==> src/rtl/branch_target_buffer.sv <==
// branch_target_buffer: direct-mapped BTB with 2-bit saturating counters.
// Lookup is combinational on the fetch PC; training is a registered write from EX.
module branch_target_buffer #(
  parameter int ENTRIES = 16,
  parameter int CNT_W = 16
) (
  input  logic             clk,
  input  logic             rst_n,
  input  logic [31:0]      pc_if,
  output logic             btb_hit_if,
  output logic             predicted_taken_if,
  output logic [31:0]      predicted_target_if,
  input  logic             update_btb_ex,
  input  logic [31:0]      pc_ex,
  input  logic             ex_branch_taken,
  input  logic [31:0]      jump_addr_ex,
  input  logic             is_jump_ex,
  input  logic             modify_pc_ex,
  input  logic             flush_btb,
  output logic [CNT_W-1:0] perf_updates,
  output logic [CNT_W-1:0] perf_mispredicts
);
  localparam int INDEX_W = $clog2(ENTRIES);
  localparam int TAG_W = 30 - INDEX_W;
  logic [ENTRIES-1:0] valid;
  logic [TAG_W-1:0]   tags    [ENTRIES];
  logic [31:0]        targets [ENTRIES];
  logic [1:0]         ctrs    [ENTRIES];
  logic [INDEX_W-1:0] idx, u;
  logic [TAG_W-1:0]   tag_if, tag_ex;
  logic               u_hit;
  logic               unused_pc_bits;
  assign unused_pc_bits = ^{pc_if[1:0], pc_ex[1:0]};
  assign idx = pc_if[INDEX_W+1:2];
  assign tag_if = pc_if[31:INDEX_W+2];
  assign u = pc_ex[INDEX_W+1:2];
  assign tag_ex = pc_ex[31:INDEX_W+2];
  assign u_hit = valid[u] && tags[u] == tag_ex;
  assign btb_hit_if = valid[idx] && tags[idx] == tag_if;
  assign predicted_taken_if = btb_hit_if && ctrs[idx][1];
  assign predicted_target_if = btb_hit_if ? targets[idx] : 32'h0;
  always_ff @(posedge clk or negedge rst_n) begin
    if (!rst_n) begin
      valid <= '0;
      for (int i = 0; i < ENTRIES; i++) begin
        tags[i] <= '0;
        targets[i] <= '0;
        ctrs[i] <= 2'b01;
      end
      perf_updates <= '0;
      perf_mispredicts <= '0;
    end else begin
      if (update_btb_ex) begin
        if (u_hit) begin
          if (is_jump_ex || ex_branch_taken) targets[u] <= jump_addr_ex;
          ctrs[u] <= is_jump_ex ? 2'b11
                   : ex_branch_taken ? (ctrs[u] == 2'b11 ? 2'b11 : ctrs[u] + 2'b01)
                   : (ctrs[u] == 2'b00 ? 2'b00 : ctrs[u] - 2'b01);
        end else if (ex_branch_taken || is_jump_ex) begin
          valid[u] <= 1'b1;
          tags[u] <= tag_ex;
          targets[u] <= jump_addr_ex;
          ctrs[u] <= is_jump_ex ? 2'b11 : 2'b10;
        end
      end
      // Flush is applied last so it overrides an allocation in the same cycle.
      if (flush_btb) valid <= '0;
      if (update_btb_ex) perf_updates <= perf_updates + 1'b1;
      if (modify_pc_ex) perf_mispredicts <= perf_mispredicts + 1'b1;
    end
  end
endmodule

==> config.mk <==
export PLATFORM = asap7
export DESIGN_NAME = branch_target_buffer
export DESIGN_NICKNAME = d
export VERILOG_FILES = /design/src/rtl/branch_target_buffer.sv
export SDC_FILE = /design/constraint.sdc
export NUM_CORES = 1
export LEC_CHECK = 0
export ABC_AREA = 0
export BUFFER_PORTS_ARGS = -buffer_cell BUFx2_ASAP7_75t_R
export CORE_ASPECT_RATIO = 0.7
export CORE_MARGIN = 1
export CORE_UTILIZATION = 68
export CORNER = WC
export DETAILED_ROUTE_END_ITERATION = 6
export PLACE_DENSITY = 0.95
export SYNTH_ARGS = -nofsm -noshare
export SYNTH_HDL_FRONTEND = slang
export SYNTH_SLANG_ARGS = --single-unit
==> constraint.sdc <==
# times in ps, capacitances in fF
create_clock -name clk -period 1940 [get_ports clk]
set_input_delay 291 -clock clk [delete_from_list [all_inputs] [get_ports clk]]
set_output_delay 291 -clock clk [all_outputs]
set_load 2 [all_outputs]
==> asap7_excerpts/config.mk <==
# Some lines of asap7/config.mk
# The design's config.mk overrides what is set with ?=.
export DONT_USE_CELLS          = *x1p*_ASAP7* *xp*_ASAP7*
export DONT_USE_CELLS          += SDF* ICG*
export MIN_ROUTING_LAYER       ?= M2
export MIN_CLK_ROUTING_LAYER   ?= M4
export MAX_ROUTING_LAYER       ?= M7
==> asap7_excerpts/tech.lef <==
# Some lines of asap7/lef/asap7_tech_1x_201209.lef
LAYER M1
  TYPE ROUTING ;
  DIRECTION VERTICAL ;
  PITCH 0.036 ;
  WIDTH 0.018 ;
END M1
LAYER M2
  TYPE ROUTING ;
  DIRECTION HORIZONTAL ;
  WIDTH 0.018 ;
  PITCH 0.045 0.036 ;
END M2
LAYER M3
  TYPE ROUTING ;
  DIRECTION VERTICAL ;
  PITCH 0.036 ;
  WIDTH 0.018 ;
END M3
LAYER M4
  TYPE ROUTING ;
  DIRECTION HORIZONTAL ;
  PITCH 0.048 ;
  WIDTH 0.024 ;
END M4
LAYER M5
  TYPE ROUTING ;
  DIRECTION VERTICAL ;
  PITCH 0.048 ;
  WIDTH 0.024 ;
END M5
LAYER M6
  TYPE ROUTING ;
  DIRECTION HORIZONTAL ;
  PITCH 0.064 ;
  WIDTH 0.032 ;
END M6
LAYER M7
  TYPE ROUTING ;
  DIRECTION VERTICAL ;
  PITCH 0.064 ;
  WIDTH 0.032 ;
  TYPE ROUTING ;
  DIRECTION VERTICAL ;
END M7
# Some lines of asap7/lef/asap7sc7p5t_28_R_1x_220121a.lef
SITE asap7sc7p5t
  CLASS CORE ;
  SIZE 0.054 BY 0.270 ;
END asap7sc7p5t
==> asap7_excerpts/setRC.tcl <==
# Some lines of asap7/setRC.tcl
# kohm/um and fF/um, for estimates until the routed wires are extracted.
set_layer_rc -layer M2 -resistance 4.62311E-02 -capacitance 1.84542E-01
set_layer_rc -layer M3 -resistance 3.63251E-02 -capacitance 1.53955E-01
set_layer_rc -layer M4 -resistance 2.03083E-02 -capacitance 1.89434E-01
set_layer_rc -layer M5 -resistance 1.93005E-02 -capacitance 1.71593E-01
set_layer_rc -layer M6 -resistance 1.18619E-02 -capacitance 1.76146E-01
set_layer_rc -layer M7 -resistance 1.25311E-02 -capacitance 1.47030E-01
set_wire_rc -signal -resistance 3.23151E-02 -capacitance 1.73323E-01
set_wire_rc -clock -resistance 5.13971E-02 -capacitance 1.44549E-01
==> asap7_excerpts/cells.lib <==
/* Parts of the Liberty data used for synthesis and timing (excerpt, values as in the source).
   Cells: for some kinds of gate, the type with the most total area after synthesis (run 1). Some
   cells of the worst setup path after layout (run 1) are included. Delay tables are given for some
   arcs of that path. Of an arc's conditions, only those that set its delay on the path are kept.
   The other tables are samples, cut to their first index points. All files have the units and
   conditions of the first. Other cells, attributes and tables are omitted. */
/* asap7/lib/NLDM/asap7sc7p5t_AO_RVT_SS_nldm_211120.lib.gz */
library (asap7sc7p5t_AO_RVT_SS_nldm_211120) {
  delay_model : table_lookup;
  capacitive_load_unit (1,ff);
  leakage_power_unit : "1pW";
  time_unit : "1ps";
  voltage_unit : "1V";
  nom_temperature : 100;
  nom_voltage : 0.63;
  operating_conditions (PVT_0P63V_100C) {
    process : 1;
    temperature : 100;
    voltage : 0.63;
  }
  power_lut_template (power_template_7x7_x1) {
    variable_1 : input_transition_time;
    variable_2 : total_output_net_capacitance;
  }
  cell (AO21x1_ASAP7_75t_R) {
    area : 0.08748;
    leakage_power () {
      value : 1595.57;
    }
    pin (Y) {
      direction : output;
      function : "(A1 * A2) + (B)";
      max_capacitance : 46.08;
      internal_power () {
        related_pin : "B";
        when : "(!A1 * !A2)";
        rise_power (power_template_7x7_x1) {
          index_1 ("5, 10");
          index_2 ("0.72, 1.44");
          values ( \
            "0.0825674, 0.085276", \
            "0.0801757, 0.0829891" \
          );
        }
      }
    }
    pin (A1) {
      direction : input;
      capacitance : 0.514506;
    }
    pin (A2) {
      direction : input;
      capacitance : 0.528252;
    }
    pin (B) {
      direction : input;
      capacitance : 0.529141;
    }
  }
}
/* asap7/lib/NLDM/asap7sc7p5t_OA_RVT_SS_nldm_211120.lib.gz */
library (asap7sc7p5t_OA_RVT_SS_nldm_211120) {
  lu_table_template (delay_template_7x7_x1) {
    variable_1 : input_net_transition;
    variable_2 : total_output_net_capacitance;
  }
  cell (OA211x2_ASAP7_75t_R) {
    area : 0.11664;
    leakage_power () {
      value : 2244.72;
    }
    pin (Y) {
      direction : output;
      function : "(A1 * B * C) + (A2 * B * C)";
      max_capacitance : 92.16;
      timing () {
        related_pin : "C";
        timing_sense : positive_unate;
        timing_type : combinational;
        when : "(A1 * A2 * B)";
        cell_fall (delay_template_7x7_x1) {
          index_1 ("5, 10, 20, 40, 80, 160, 320");
          index_2 ("1.44, 2.88, 5.76, 11.52, 23.04, 46.08, 92.16");
          values ( \
            "55.3076, 61.622, 71.4805, 87.7391, 116.997, 173.55, 285.534", \
            "56.8892, 63.1709, 73.0247, 89.2667, 118.586, 175.052, 287.016", \
            "60.2558, 66.5479, 76.3532, 92.6877, 122.004, 178.452, 290.452", \
            "67.6786, 73.9354, 83.786, 100.105, 129.462, 185.945, 297.911", \
            "82.7357, 88.9136, 98.7675, 115.105, 144.441, 200.895, 312.886", \
            "109.168, 115.834, 126.065, 142.508, 171.878, 228.248, 340.224", \
            "146.833, 154.321, 165.662, 183.218, 213.314, 269.73, 381.673" \
          );
        }
      }
    }
    pin (A1) {
      direction : input;
      capacitance : 0.452518;
    }
    pin (A2) {
      direction : input;
      capacitance : 0.481403;
    }
    pin (B) {
      direction : input;
      capacitance : 0.364942;
    }
    pin (C) {
      direction : input;
      capacitance : 0.375156;
    }
  }
}
/* asap7/lib/NLDM/asap7sc7p5t_SEQ_RVT_SS_nldm_220123.lib */
library (asap7sc7p5t_SEQ_RVT_SS_nldm_220123) {
  power_lut_template (passive_power_template_7x1) {
    variable_1 : input_transition_time;
  }
  cell (DFFASRHQNx1_ASAP7_75t_R) {
    area : 0.37908;
    leakage_power () {
      value : 4004.39;
    }
    pin (QN) {
      direction : output;
      function : "IQN";
      max_capacitance : 46.08;
    }
    pin (CLK) {
      direction : input;
      capacitance : 0.433982;
      internal_power () {
        when : "(!D * !RESETN * !SETN * !QN)";
        rise_power (passive_power_template_7x1) {
          index_1 ("5, 10");
          values ( \
            "0.212268, 0.210696" \
          );
        }
      }
    }
    pin (D) {
      direction : input;
      capacitance : 0.527811;
    }
    pin (RESETN) {
      direction : input;
      capacitance : 0.704025;
    }
    pin (SETN) {
      direction : input;
      capacitance : 1.02641;
    }
    ff (IQN,IQNN) {
      clear : "!SETN";
      clocked_on : "CLK";
      next_state : "!D";
      preset : "!RESETN";
    }
  }
}
/* asap7/lib/NLDM/asap7sc7p5t_SIMPLE_RVT_SS_nldm_211120.lib.gz */
library (asap7sc7p5t_SIMPLE_RVT_SS_nldm_211120) {
  lu_table_template (delay_template_7x7_x1) {
    variable_1 : input_net_transition;
    variable_2 : total_output_net_capacitance;
  }
  cell (NAND2x1_ASAP7_75t_R) {
    area : 0.08748;
    pin (Y) {
      direction : output;
      function : "(!A) + (!B)";
      max_capacitance : 46.08;
      timing () {
        related_pin : "B";
        timing_sense : negative_unate;
        timing_type : combinational;
        cell_fall (delay_template_7x7_x1) {
          index_1 ("5, 10, 20, 40, 80, 160, 320");
          index_2 ("0.72, 1.44, 2.88, 5.76, 11.52, 23.04, 46.08");
          values ( \
            "9.04854, 12.295, 18.7377, 31.3295, 56.5121, 106.926, 207.685", \
            "10.6959, 13.9157, 20.2713, 32.9274, 58.1465, 108.504, 209.284", \
            "13.6523, 17.3212, 23.6727, 36.3268, 61.5266, 111.892, 212.49", \
            "17.6222, 22.6604, 30.5918, 43.5317, 68.4885, 118.522, 219.377", \
            "22.5577, 29.4689, 40.4363, 56.6554, 82.4762, 132.469, 232.882", \
            "28.3729, 38.0318, 53.0942, 75.6394, 108.877, 159.779, 261.03", \
            "34.65, 47.8183, 68.7592, 99.8869, 144.873, 213.552, 318.866" \
          );
        }
      }
    }
    pin (A) {
      direction : input;
      capacitance : 0.924899;
    }
    pin (B) {
      direction : input;
      capacitance : 0.924444;
    }
  }
  cell (NOR2x1_ASAP7_75t_R) {
    area : 0.08748;
    pin (Y) {
      direction : output;
      function : "(!A * !B)";
      max_capacitance : 46.08;
      timing () {
        related_pin : "A";
        timing_sense : negative_unate;
        timing_type : combinational;
        cell_rise (delay_template_7x7_x1) {
          index_1 ("5, 10, 20, 40, 80, 160, 320");
          index_2 ("0.72, 1.44, 2.88, 5.76, 11.52, 23.04, 46.08");
          values ( \
            "13.9447, 18.5948, 27.7935, 46.1048, 82.6606, 155.765, 301.882", \
            "15.5768, 20.2614, 29.4979, 47.8339, 84.4189, 157.523, 303.64", \
            "18.4022, 23.1218, 32.4145, 50.7577, 87.365, 160.451, 306.575", \
            "22.2957, 27.9085, 37.6717, 56.067, 92.5607, 165.852, 312.005", \
            "26.8562, 33.9783, 45.6601, 66.0198, 102.768, 176.001, 321.897", \
            "31.4828, 40.9986, 56.349, 81.5461, 122.905, 196.282, 341.894", \
            "34.6355, 47.5962, 68.7047, 101.421, 152.659, 235.855, 382.04" \
          );
        }
      }
    }
    pin (A) {
      direction : input;
      capacitance : 0.940205;
    }
    pin (B) {
      direction : input;
      capacitance : 0.955654;
    }
  }
}
## Cells and area after synthesis (run 1), for the excerpt's cell types

Cells by type:

| cell | number | area (µm²) |
|---|---|---|
| DFFASRHQNx1 | 1,008 | 382.113 |
| AO21x1 | 958 | 83.806 |
| OA211x2 | 636 | 74.183 |
| NAND2x1 | 674 | 58.962 |
| NOR2x1 | 605 | 52.925 |
| other types (40) | 2,907 | 241.270 |
| all cells | 6,788 | 893.258 |

## Slew, load and delay along the final worst setup path (run 1)

Extracted parasitics: loads include the wires, and delays are computed at the effective capacitance, not at the whole load.

| launch | value |
|---|---|
| kind | in2out |
| input arrival | 291.0 ps |

Arc by arc:

| cell | pins | edges | input wire delay (ps) | input transition (ps) | fanout | load capacitance (fF) | cell delay (ps) | output arrival (ps) |
|---|---|---|---|---|---|---|---|---|
| BUFx8 | A to Y | rise to rise | 0.1 | 0.2 | 82 | 71.53 | 74.3 | 365.4 |
| BUFx5 | A to Y | rise to rise | 23.7 | 168.4 | 78 | 68.20 | 115.8 | 504.8 |
| BUFx5 | A to Y | rise to rise | 60.5 | 292.9 | 64 | 57.60 | 137.7 | 703.0 |
| NAND2x1 | B to Y | rise to fall | 21.3 | 209.0 | 1 | 0.47 | 26.5 | 750.8 |
| OA211x2 | C to Y | fall to fall | 0.0 | 40.4 | 1 | 0.74 | 64.8 | 815.6 |
| OR3x1 | C to Y | fall to fall | 0.1 | 26.1 | 1 | 0.97 | 49.3 | 865.0 |
| OA211x2 | B to Y | fall to fall | 0.1 | 24.3 | 1 | 1.33 | 58.6 | 923.7 |
| NOR2x1 | A to Y | fall to rise | 0.1 | 27.9 | 2 | 2.03 | 28.8 | 952.6 |
| OA22x2 | B1 to Y | rise to rise | 0.3 | 37.4 | 1 | 0.85 | 38.3 | 991.2 |
| OA211x2 | B to Y | rise to rise | 0.1 | 15.9 | 1 | 2.78 | 47.7 | 1,038.9 |
| AND5x1 | A to Y | rise to rise | 0.6 | 32.3 | 1 | 0.63 | 57.2 | 1,096.8 |
| BUFx3 | A to Y | rise to rise | 0.0 | 23.8 | 34 | 40.50 | 88.1 | 1,184.9 |
| OA21x2 | B to Y | rise to rise | 38.7 | 249.9 | 1 | 2.19 | 73.5 | 1,297.1 |
| BUFx2 | A to Y | rise to rise | 0.6 | 30.2 | 1 | 2.21 | 36.0 | 1,333.8 |

| at the end point | value |
|---|---|
| data arrival time | 1,334.1 ps |
| data required time | 1,649.0 ps |
| slack | 314.9 ps |

==> key figures, run 1 <==
Setup path
  • Worst-path cell chain: BUFx8 > BUFx5 > BUFx5 > NAND2x1 > OA211x2 > OR3x1 > OA211x2 > NOR2x1 > OA22x2 > OA211x2 > AND5x1 > BUFx3 > OA21x2 > BUFx2
  • WS Path Type: in2out
  • Cell with the largest stage delay on the worst path: BUFx5
  • Bufs and invs on worst path: 5
  • Top cell by count, worst path: OA211x2
  • Family with the most delay on the worst path: buffers and inverters
  • R2r startpoint: tags[222]
  • Crit-path max FO: 82
  • Crit path from: pc_if[2]
  • CP Data Required Time: 1649 ps
  • Setup crit end kind: output pin
  • Worst path arrival time: 1334 ps
  • Crit-path max cell delay: 138 ps
  • CP Launch Type: input pin

STA
  • Final hold violation count: 0
  • F_max: 615 MHz
  • Slew @ Worst Pin: 327 ps
  • Unrepaired setup endpoints after global routing: false
  • Fin crit share: 0.838
  • Slew margin rel.: -0.0210
  • Slew Viols, Final: 30
  • Final Critical Period: 1625 ps
  • Clock Skews: 19.8 ps
  • Setup TNS after final layout: 0 ps
  • Setup-failing EPs final: 0

Clock network
  • Clock Path Buffers: 3
  • Clock Latency Late Sink: about 140 ps
  • CTS tree: built
  • H-tree depth: 2
  • CTS Buf Count: 53
  • Post_cts resized: 0
  • Setup bufs post-CTS: 0
  • CTS sink count: slightly above 1000
  • Hold_buf cts: 0
  • CTS Root Cell: BUFx16f
  • Reg clk slew, reported paths: 24 ps

Routing
  • Total Wirelength: 24.3 mm
  • Initial drt markers: approximately 2900
  • DR vias: 70466
  • DRT Pass-1 Iters: 7
  • Post-DRT Antenna Nets: 0
  • DRT M2 WL: 5.66 mm
  • Drt via density: between 9 and 10
  • Wire per inst: 3.10 µm
  • Drt drc: 0
  • M3 wire len: 11.3 mm
  • M4 WL: 6.13 mm

Power and ir drop
  • Sequential Power Share: 0.437
  • Sw frac: 0.311
  • Worst VDD drop: about 1.1 mV
  • Leakage power: 8.45 µW
  • Power Internal: 1060 µW
  • PwrDens: 1630 nW/µm²
  • Clock power share: 0.276
  • Net Sw Power: approximately 480 µW
  • Gate power share: 0.287

Logic synthesis
  • Netlist cell types: between 40 and 50
  • Synth area leader: DFFASRHQNx1
  • Post-synthesis sequential area ratio: 0.428
  • Synth warn: 1
  • Post-synth top area share: 0.428
  • Post-synthesis cell area: 893 µm²
  • Post-Syn Area per Cell: 0.132 µm²
  • Async set-reset flop share out of synthesis: 1.00
  • Synth Instances: just under 7000
  • Cell with the most instances after synthesis: DFFASRHQNx1
  • Yosys reg bits: 1008
  • Commonest cells in the netlist: 1008 x DFFASRHQNx1, 958 x AO21x1, 674 x NAND2x1
  • Primary FF master, synth: DFFASRHQNx1
  • Synth top area cells: DFFASRHQNx1 43%, AO21x1 9.4%, OA211x2 8.3%

Placed design
  • Dpl hpwl: between 10 and 15 mm
  • GPL Wtd Cong: 0.615
  • Placed cell area: 921 µm²
  • I/O Buffers: 164

Die
  • DIE WIDTH: between 40 and 50 µm
  • Die Span Y: 32.3 µm
  • CORE AREA: 1310 µm²
  • Initial Utilization: 0.683
  • Die ar.: 1460 µm²
  • Row count: 112
  • I/O pin total: between 150 and 200

Finish
  • Final core occ: 0.727
  • Share of post-route cells with drive strength above 1: 0.179
  • Fin area: approximately 950 µm²
  • Antenna Cells: 0
  • Final nets: 7596
  • Layout area overhead: 6.45%

Min path
  • Hold Startpoint: valid[0]
  • Hold Path Class: reg2reg

GRT
  • GRT Total Usage: 0.192
  • Vias in the first global route: 61065
  • Largest net degree at the start of global routing: 114
  • First-pass GRT wire length: 35.5 mm
  • Total gr overflow: 0

Flow run
  • Max-cap violation count: 0

Outcome
  • Failing checks: slew limit
  • Status: finished, violations left
==> path summary, 6_finish.rpt <==
| path | cells after the start | slack (ps) | end |
|---|---|---|---|
| max in group asynchronous | 4 | 1162 | perf_mispredicts[0] |
| worst min register to register | 1 | 87 | valid[0] |
| worst min-delay path | 1 | 87 | valid[0] |
| worst max-delay path | 14 | 315 | predicted_target_if[4] |
| worst max register to register | 12 | 942 | tags[114] |
| min in group asynchronous | 1 | 186 | tags[149] |
==> state kept, by name, indices dropped and copies added, names as in the netlist <==
register / cells
perf_mispredicts: 16
tags: 416
perf_updates: 16
targets: 512
ctrs: 32
valid: 16
==> power by group through the flow <==
stage	Clock [µW]	Combinational [µW]	Sequential [µW]
detailed placement	0	430	683
CTS	425	434	676
global placement	0	420	679
floorplan	0	374	672
finish	428	444	677
global route	439	460	683
==> cell usage in the layout (no fill, tap or decap), types with 30 or more instances in the layout <==
master / count
NAND2x1: 674
BUFx24: 48
BUFx5: 37
OR4x1: 56
INVx1: 665
BUFx3: 35
OA21x2: 96
BUFx2: 195
OA211x2: 636
AO21x1: 958
OAI21x1: 61
AND4x1: 30
TIEHIx1: 1008
AND2x2: 72
DFFASRHQNx1: 1008
XNOR2x2: 56
NOR2x1: 605
AND3x1: 542
OR3x1: 332
AOI21x1: 164
==> logic make-up after synthesis <==
group                    count (synthesis)  share of synthesized area
AO/OA/AOI/OAI                         2024                      0.235
other                                    1                  0.0000490
adder cells (fa/ha/maj)                  2                   0.000294
AND/OR/NAND/NOR                       2388                      0.239
XOR/XNOR                                57                     0.0102
flip-flops                            1008                      0.428
buffers and inverters                 1308                     0.0875
==> routing by layer <==
metal	vias up	share of wire	global-route usage
M5	135	0.043	0.0460
M7	-	0.00099	0.00126
M6	8	0.0062	0.00352
M2	36175	0.23	0.428
M4	1134	0.25	0.0995
M3	9592	0.46	0.376
M1	23422	-	-
==> cell type report <==
cell class	instances	area, µm²
multi-input combinational	4471	433
tie	1008	44.1
tap	281	8.19
timing repair buffer	278	23.7
sequential	1008	382
inverter	673	29.7
clock buffer	81	27.3
clock inverter	18	2.84
fill	5490	357
==> through the flow <==
step | instances | hold WS, ps | setup WS (ps) | total power [µW]
after floorplan | 7795 | 81.9 | 740 | 1050
after detailed placement | 7719 | 86.2 | 358 | 1110
after CTS | 7818 | 87.1 | 359 | 1530
final | 7818 | 86.8 | 315 | 1550
after global routing | 7818 | 92.3 | 317 | 1580
after global placement | 7719 | 86.1 | 375 | 1100
Note: power is estimated with default switching activity, not from simulation.
==> run 2, diff against run 1 <==
--- a/config.mk
+++ b/config.mk
@@ -9,10 +9,10 @@
 export BUFFER_PORTS_ARGS = -buffer_cell BUFx2_ASAP7_75t_R
 export CORE_ASPECT_RATIO = 0.7
 export CORE_MARGIN = 1
-export CORE_UTILIZATION = 68
+export CORE_UTILIZATION = 63
 export CORNER = WC
 export DETAILED_ROUTE_END_ITERATION = 6
-export PLACE_DENSITY = 0.95
+export PLACE_DENSITY = 0.91
 export SYNTH_ARGS = -nofsm -noshare
 export SYNTH_HDL_FRONTEND = slang
 export SYNTH_SLANG_ARGS = --single-unit
==> constraint.sdc (replaced) <==
# times in ps, capacitances in fF
create_clock -name clk -period 1630 [get_ports clk]
set_input_delay 244.5 -clock clk [delete_from_list [all_inputs] [get_ports clk]]
set_output_delay 244.5 -clock clk [all_outputs]
set_load 2 [all_outputs]
==> key figures, run 2 (same netlist as run 1, synthesis figures left out) <==
Outcome
  • Status: complete, no violations

Clock network
  • Reg clk slew, reported paths: 22 ps
  • CTS Root Cell: BUFx16f
  • Hold_buf cts: 0
  • Clock Path Buffers: 3
  • Post_cts resized: 0
  • CTS Buf Count: 53
  • Setup bufs post-CTS: 0
  • Clock Latency Late Sink: 141 ps
  • CTS tree: built
  • H-tree depth: 2
  • CTS sink count: slightly above 1000

STA
  • Slew Viols, Final: 0
  • F_max: 705 MHz
  • Clock Skews: 19.0 ps
  • Slew margin rel.: 0.0283
  • Final hold violation count: 0
  • Setup TNS after final layout: 0 ps
  • Setup-failing EPs final: 0
  • Final Critical Period: about 1400 ps
  • Unrepaired setup endpoints after global routing: false
  • Fin crit share: 0.870
  • Slew @ Worst Pin: 311 ps

Finish
  • Final core occ: 0.676
  • Fin cells: between 7000 and 8000
  • Antenna Cells: 0
  • Biggest register: targets
  • # fillers: approximately 6200
  • Largest registers: targets (512), tags (416), ctrs (32)
  • Max reg flops: 512
  • Most frequent cells in the layout: 1008 x DFFASRHQNx1, 1008 x TIEHIx1, 958 x AO21x1, 674 x NAND2x1, 665 x INVx1
  • Final nets: 7600
  • Layout area overhead: 6.53%
  • Share of post-route cells with drive strength above 1: 0.180
  • Total area of sequential cells: 382 µm²
  • Multi-input logic area: 433 µm²

GRT
  • Total gr overflow: 0
  • Largest net degree at the start of global routing: 127
  • Vias in the first global route: 60272
  • GRT Total Usage: 0.179
  • First-pass GRT wire length: 35.3 mm

Power and ir drop
  • Worst VDD drop: 1.40 mV
  • Power Internal: between 1000 and 1500 µW
  • Net Sw Power: 570 µW
  • Sequential Power Share: 0.440
  • Gate power share: 0.287
  • PwrDens: 1920 nW/µm²
  • Sw frac: 0.311
  • Clock power share: 0.273
  • Leakage power: 8.47 µW

Min path
  • Hold Path Class: reg2reg

Placed design
  • Dpl hpwl: about 14 mm
  • Placed insts: 7733
  • I/O Buffers: between 150 and 200
  • GPL Wtd Cong: between 0.6 and 0.7

Routing
  • Initial drt markers: 3053
  • Wire per inst: 3.09 µm
  • Post-DRT Antenna Nets: 0
  • DRT Pass-1 Iters: 5
  • Drt via density: about 9
  • DR vias: between 70000 and 80000
  • Total Wirelength: around 24 mm
  • Drt drc: 0

Setup path
  • Worst path arrival time: approximately 1200 ps
  • CP Data Required Time: around 1400 ps
  • WS Path Type: in2out
  • Crit-path max FO: 86
  • CP Launch Type: input pin
  • Setup crit end kind: output pin

Flow run
  • Max-cap violation count: 0

Die
  • DIE WIDTH: roughly 47 µm
  • Die ar.: 1570 µm²
  • Row count: approximately 120
  • Die Span Y: 33.5 µm
  • I/O pin total: about 170
  • CORE AREA: about 1400 µm²
  • Initial Utilization: 0.635
## run 2: path summary, 6_finish.rpt
check,startpoint,endpoint,slack [ps],depth (start not counted)
max in group asynchronous,rst_n,ctrs[14],995,3
min in group asynchronous,rst_n,targets[177],129,1
min reg2reg,valid[4],valid[4],86,1
max reg2reg,tags[25],tags[240],688,12
max,pc_if[2],predicted_target_if[26],212,13
min,valid[4],valid[4],86,1
## run 2: per-stage QoR
| stage | cell area [µm²] | hold WS, ps | setup WS, ps | total power (µW) |
|---|---|---|---|---|
| floorplan | 937 | 81.9 | 523 | 1240 |
| global placement | 922 | 85.5 | 253 | 1310 |
| detailed placement | 922 | 86.2 | 244 | 1320 |
| CTS | 952 | 86.1 | 249 | 1810 |
| global route | 952 | 89.0 | 213 | 1870 |
| finish | 952 | 86.0 | 212 | 1830 |
## run 2: metal layers
metal / global-route usage / vias up / wire, µm
M7: 0.000390 / - / 10
M6: 0.00229 / 6 / 118
M5: 0.0465 / 119 / 1090
M4: 0.0851 / 1003 / 5920
M3: 0.347 / 8921 / 11200
M2: 0.406 / 36539 / 5870
M1: - / 23428 / -
## run 2: power by group through the flow
stage | Combinational [µW] | Clock (µW) | Sequential [µW]
3_5_place_dp | 510 | 0 | 812
3_3_place_gp | 500 | 0 | 808
6_report | 526 | 500 | 805
4_1_cts | 514 | 496 | 803
2_1_floorplan | 444 | 0 | 799
5_1_grt | 545 | 513 | 812
## run 2: critical path, stage by stage
cell and delay [ps]:
BUFx8 64, BUFx5 127, BUFx5 147, NAND2x1 31, OA211x2 68, OR3x1 48, AND3x1 40, OA22x2 45
OA211x2 59, AND5x1 40, BUFx6f 48, OA21x2 57, BUFx2 37
## run 2: cell type report
class                           instances  area share
Multi-Input combinational cell       4471       0.455
Sequential cell                      1008       0.402
Tie cell                             1008      0.0463
Inverter                              673      0.0312
Clock buffer                           81      0.0279
Timing Repair Buffer                  282      0.0260
Tap cell                              291     0.00892
Clock inverter                         16     0.00306
==> run 3, diff against run 2 <==
--- a/config.mk
+++ b/config.mk
@@ -13,6 +13,7 @@
 export CORNER = WC
 export DETAILED_ROUTE_END_ITERATION = 6
 export PLACE_DENSITY = 0.91
+export REMOVE_ABC_BUFFERS = 1
 export SYNTH_ARGS = -nofsm -noshare
 export SYNTH_HDL_FRONTEND = slang
 export SYNTH_SLANG_ARGS = --single-unit
==> key figures, run 3 (same netlist as run 1, synthesis figures left out) <==
Outcome
  • Status: complete, no violations

Setup path
  • WS Path Type: in2out
  • CP Data Required Time: approximately 1400 ps
  • R2r startpoint: tags[211]
  • Reg2Reg Depth: 12
  • Reg2Reg Setup Slack: approximately 640 ps
  • Worst-path cell chain: BUFx8 > INVx2 > BUFx2 > OA211x2 > AO21x1 > OA211x2 > OAI21x1 > OA21x2 > OA211x2 > AND5x1 > AND5x1 > BUFx3 > OA21x2 > BUFx2
  • Cell with the largest stage delay on the worst path: INVx2
  • Worst path arrival time: around 1200 ps
  • Setup crit end kind: output pin
  • Crit-path max FO: 46
  • Top cell by count, worst path: OA211x2
  • Critical R2R Capture: tags[388]
  • CP Launch Type: input pin
  • Crit path from: pc_if[2]
  • Crit-path max cell delay: 113 ps

GRT
  • Largest net degree at the start of global routing: roughly 100
  • First-pass GRT wire length: roughly 35 mm
  • Total gr overflow: 0
  • Vias in the first global route: 60893
  • GRT Total Usage: 0.179

Routing
  • Wire per inst: between 3 and 4 µm
  • DRT M2 WL: 6.00 mm
  • Post-DRT Antenna Nets: 0
  • M4 WL: 5.62 mm
  • M3 wire len: 11.3 mm
  • DRT Pass-1 Iters: 7
  • DR vias: about 70000
  • Drt drc: 0
  • Initial drt markers: about 2700
  • Total Wirelength: 24.1 mm
  • Drt via density: around 9

STA
  • Final Critical Period: 1421 ps
  • Slew @ Worst Pin: slightly above 300 ps
  • Unrepaired setup endpoints after global routing: false
  • Slew margin rel.: 0.0408
  • Slew Viols, Final: 0
  • Fin crit share: 0.872
  • Final hold violation count: 0
  • Setup TNS after final layout: 0 ps
  • Setup-failing EPs final: 0
  • F_max: 704 MHz
  • Clock Skews: roughly 18 ps

Finish
  • Layout area overhead: 6.54%
  • Share of post-route cells with drive strength above 1: 0.181
  • Largest registers: targets (512), tags (416), ctrs (32)
  • Max reg flops: 512
  • Fin area: around 950 µm²
  • Most frequent cells in the layout: 1008 x DFFASRHQNx1, 1008 x TIEHIx1, 958 x AO21x1, 674 x NAND2x1, 665 x INVx1
  • Antenna Cells: 0
  • Fin cells: 7844
  • Final core occ: 0.676
  • Biggest register: targets
  • # fillers: 6380
  • Final nets: 7614

Power and ir drop
  • Worst VDD drop: 1.18 mV
  • PwrDens: 1920 nW/µm²
  • Leakage power: 8.47 µW

Placed design
  • Placed insts: approximately 7700
  • I/O Buffers: 164
  • Placed cell area: roughly 920 µm²
  • GPL Wtd Cong: 0.637
  • Dpl hpwl: 14.4 mm

Die
  • CORE AREA: 1410 µm²
  • DIE WIDTH: ~47 µm
  • Row count: ~120
  • Die Span Y: between 30 and 40 µm
  • Die ar.: approximately 1600 µm²
  • Initial Utilization: 0.635
  • I/O pin total: ~170

Clock network
  • CTS tree: built
  • Clock Latency Late Sink: 138 ps
  • Post_cts resized: 0
  • H-tree depth: 2
  • Clock Path Buffers: 3
  • CTS Buf Count: 52
  • Setup bufs post-CTS: 0
  • CTS Root Cell: BUFx16f
  • CTS sink count: about 1000
  • Hold_buf cts: 0
  • Reg clk slew, reported paths: 23 ps

Flow run
  • Max-cap violation count: 0

Min path
  • Hold Path Sink: valid[8]
  • Hold Path Depth: 1
  • Hold Startpoint: valid[8]
  • Hold Path Class: reg2reg
-- run 3: worst max-delay path by stage --
stage	slack (ps)	to
after CTS	259	predicted_target_if[16]
after detailed placement	260	predicted_target_if[16]
after global placement	265	predicted_target_if[16]
after global routing	202	predicted_target_if[16]
after floorplan	-535	tags[313]
final	209	predicted_target_if[30]
-- run 3: per-stage QoR --
step                      hold slack [ps]  total power, µW  setup WS, ps
after detailed placement             87.1             1320           260
final                                87.2             1820           209
after floorplan                      80.0             1220          -535
after CTS                            87.0             1810           259
after global placement               86.5             1310           265
after global routing                 90.0             1870           202
-- run 3: final cells by class --
type	count	area, µm²	share of cell area
sequential	1008	382	0.402
clock buffer	79	26.5	0.0278
tap	291	8.49	0.00892
clock inverter	17	2.03	0.00213
timing repair buffer	297	25.8	0.0271
inverter	673	29.7	0.0312
multi-input combinational	4471	433	0.455
tie	1008	44.1	0.0463
-- run 3: routing by layer --
| layer | GRT usage | part of all wire |
|---|---|---|
| M3 | 0.355 | 0.47 |
| M6 | 0.00245 | 0.0048 |
| M2 | 0.408 | 0.25 |
| M4 | 0.0754 | 0.23 |
| M7 | 0 | 0.000083 |
| M5 | 0.0463 | 0.045 |
-- run 3: power by group --
part           internal (µW)  switching, µW  leakage [µW]
registers                692            110          2.43
clock network            288            206         0.611
logic                    270            250          5.43
-- run 3: critical path: cells and delay by family --
family / cells / cell delay (ps)
buf+inv: 5 / 383
simple gates: 2 / 126
compound gates: 7 / 341
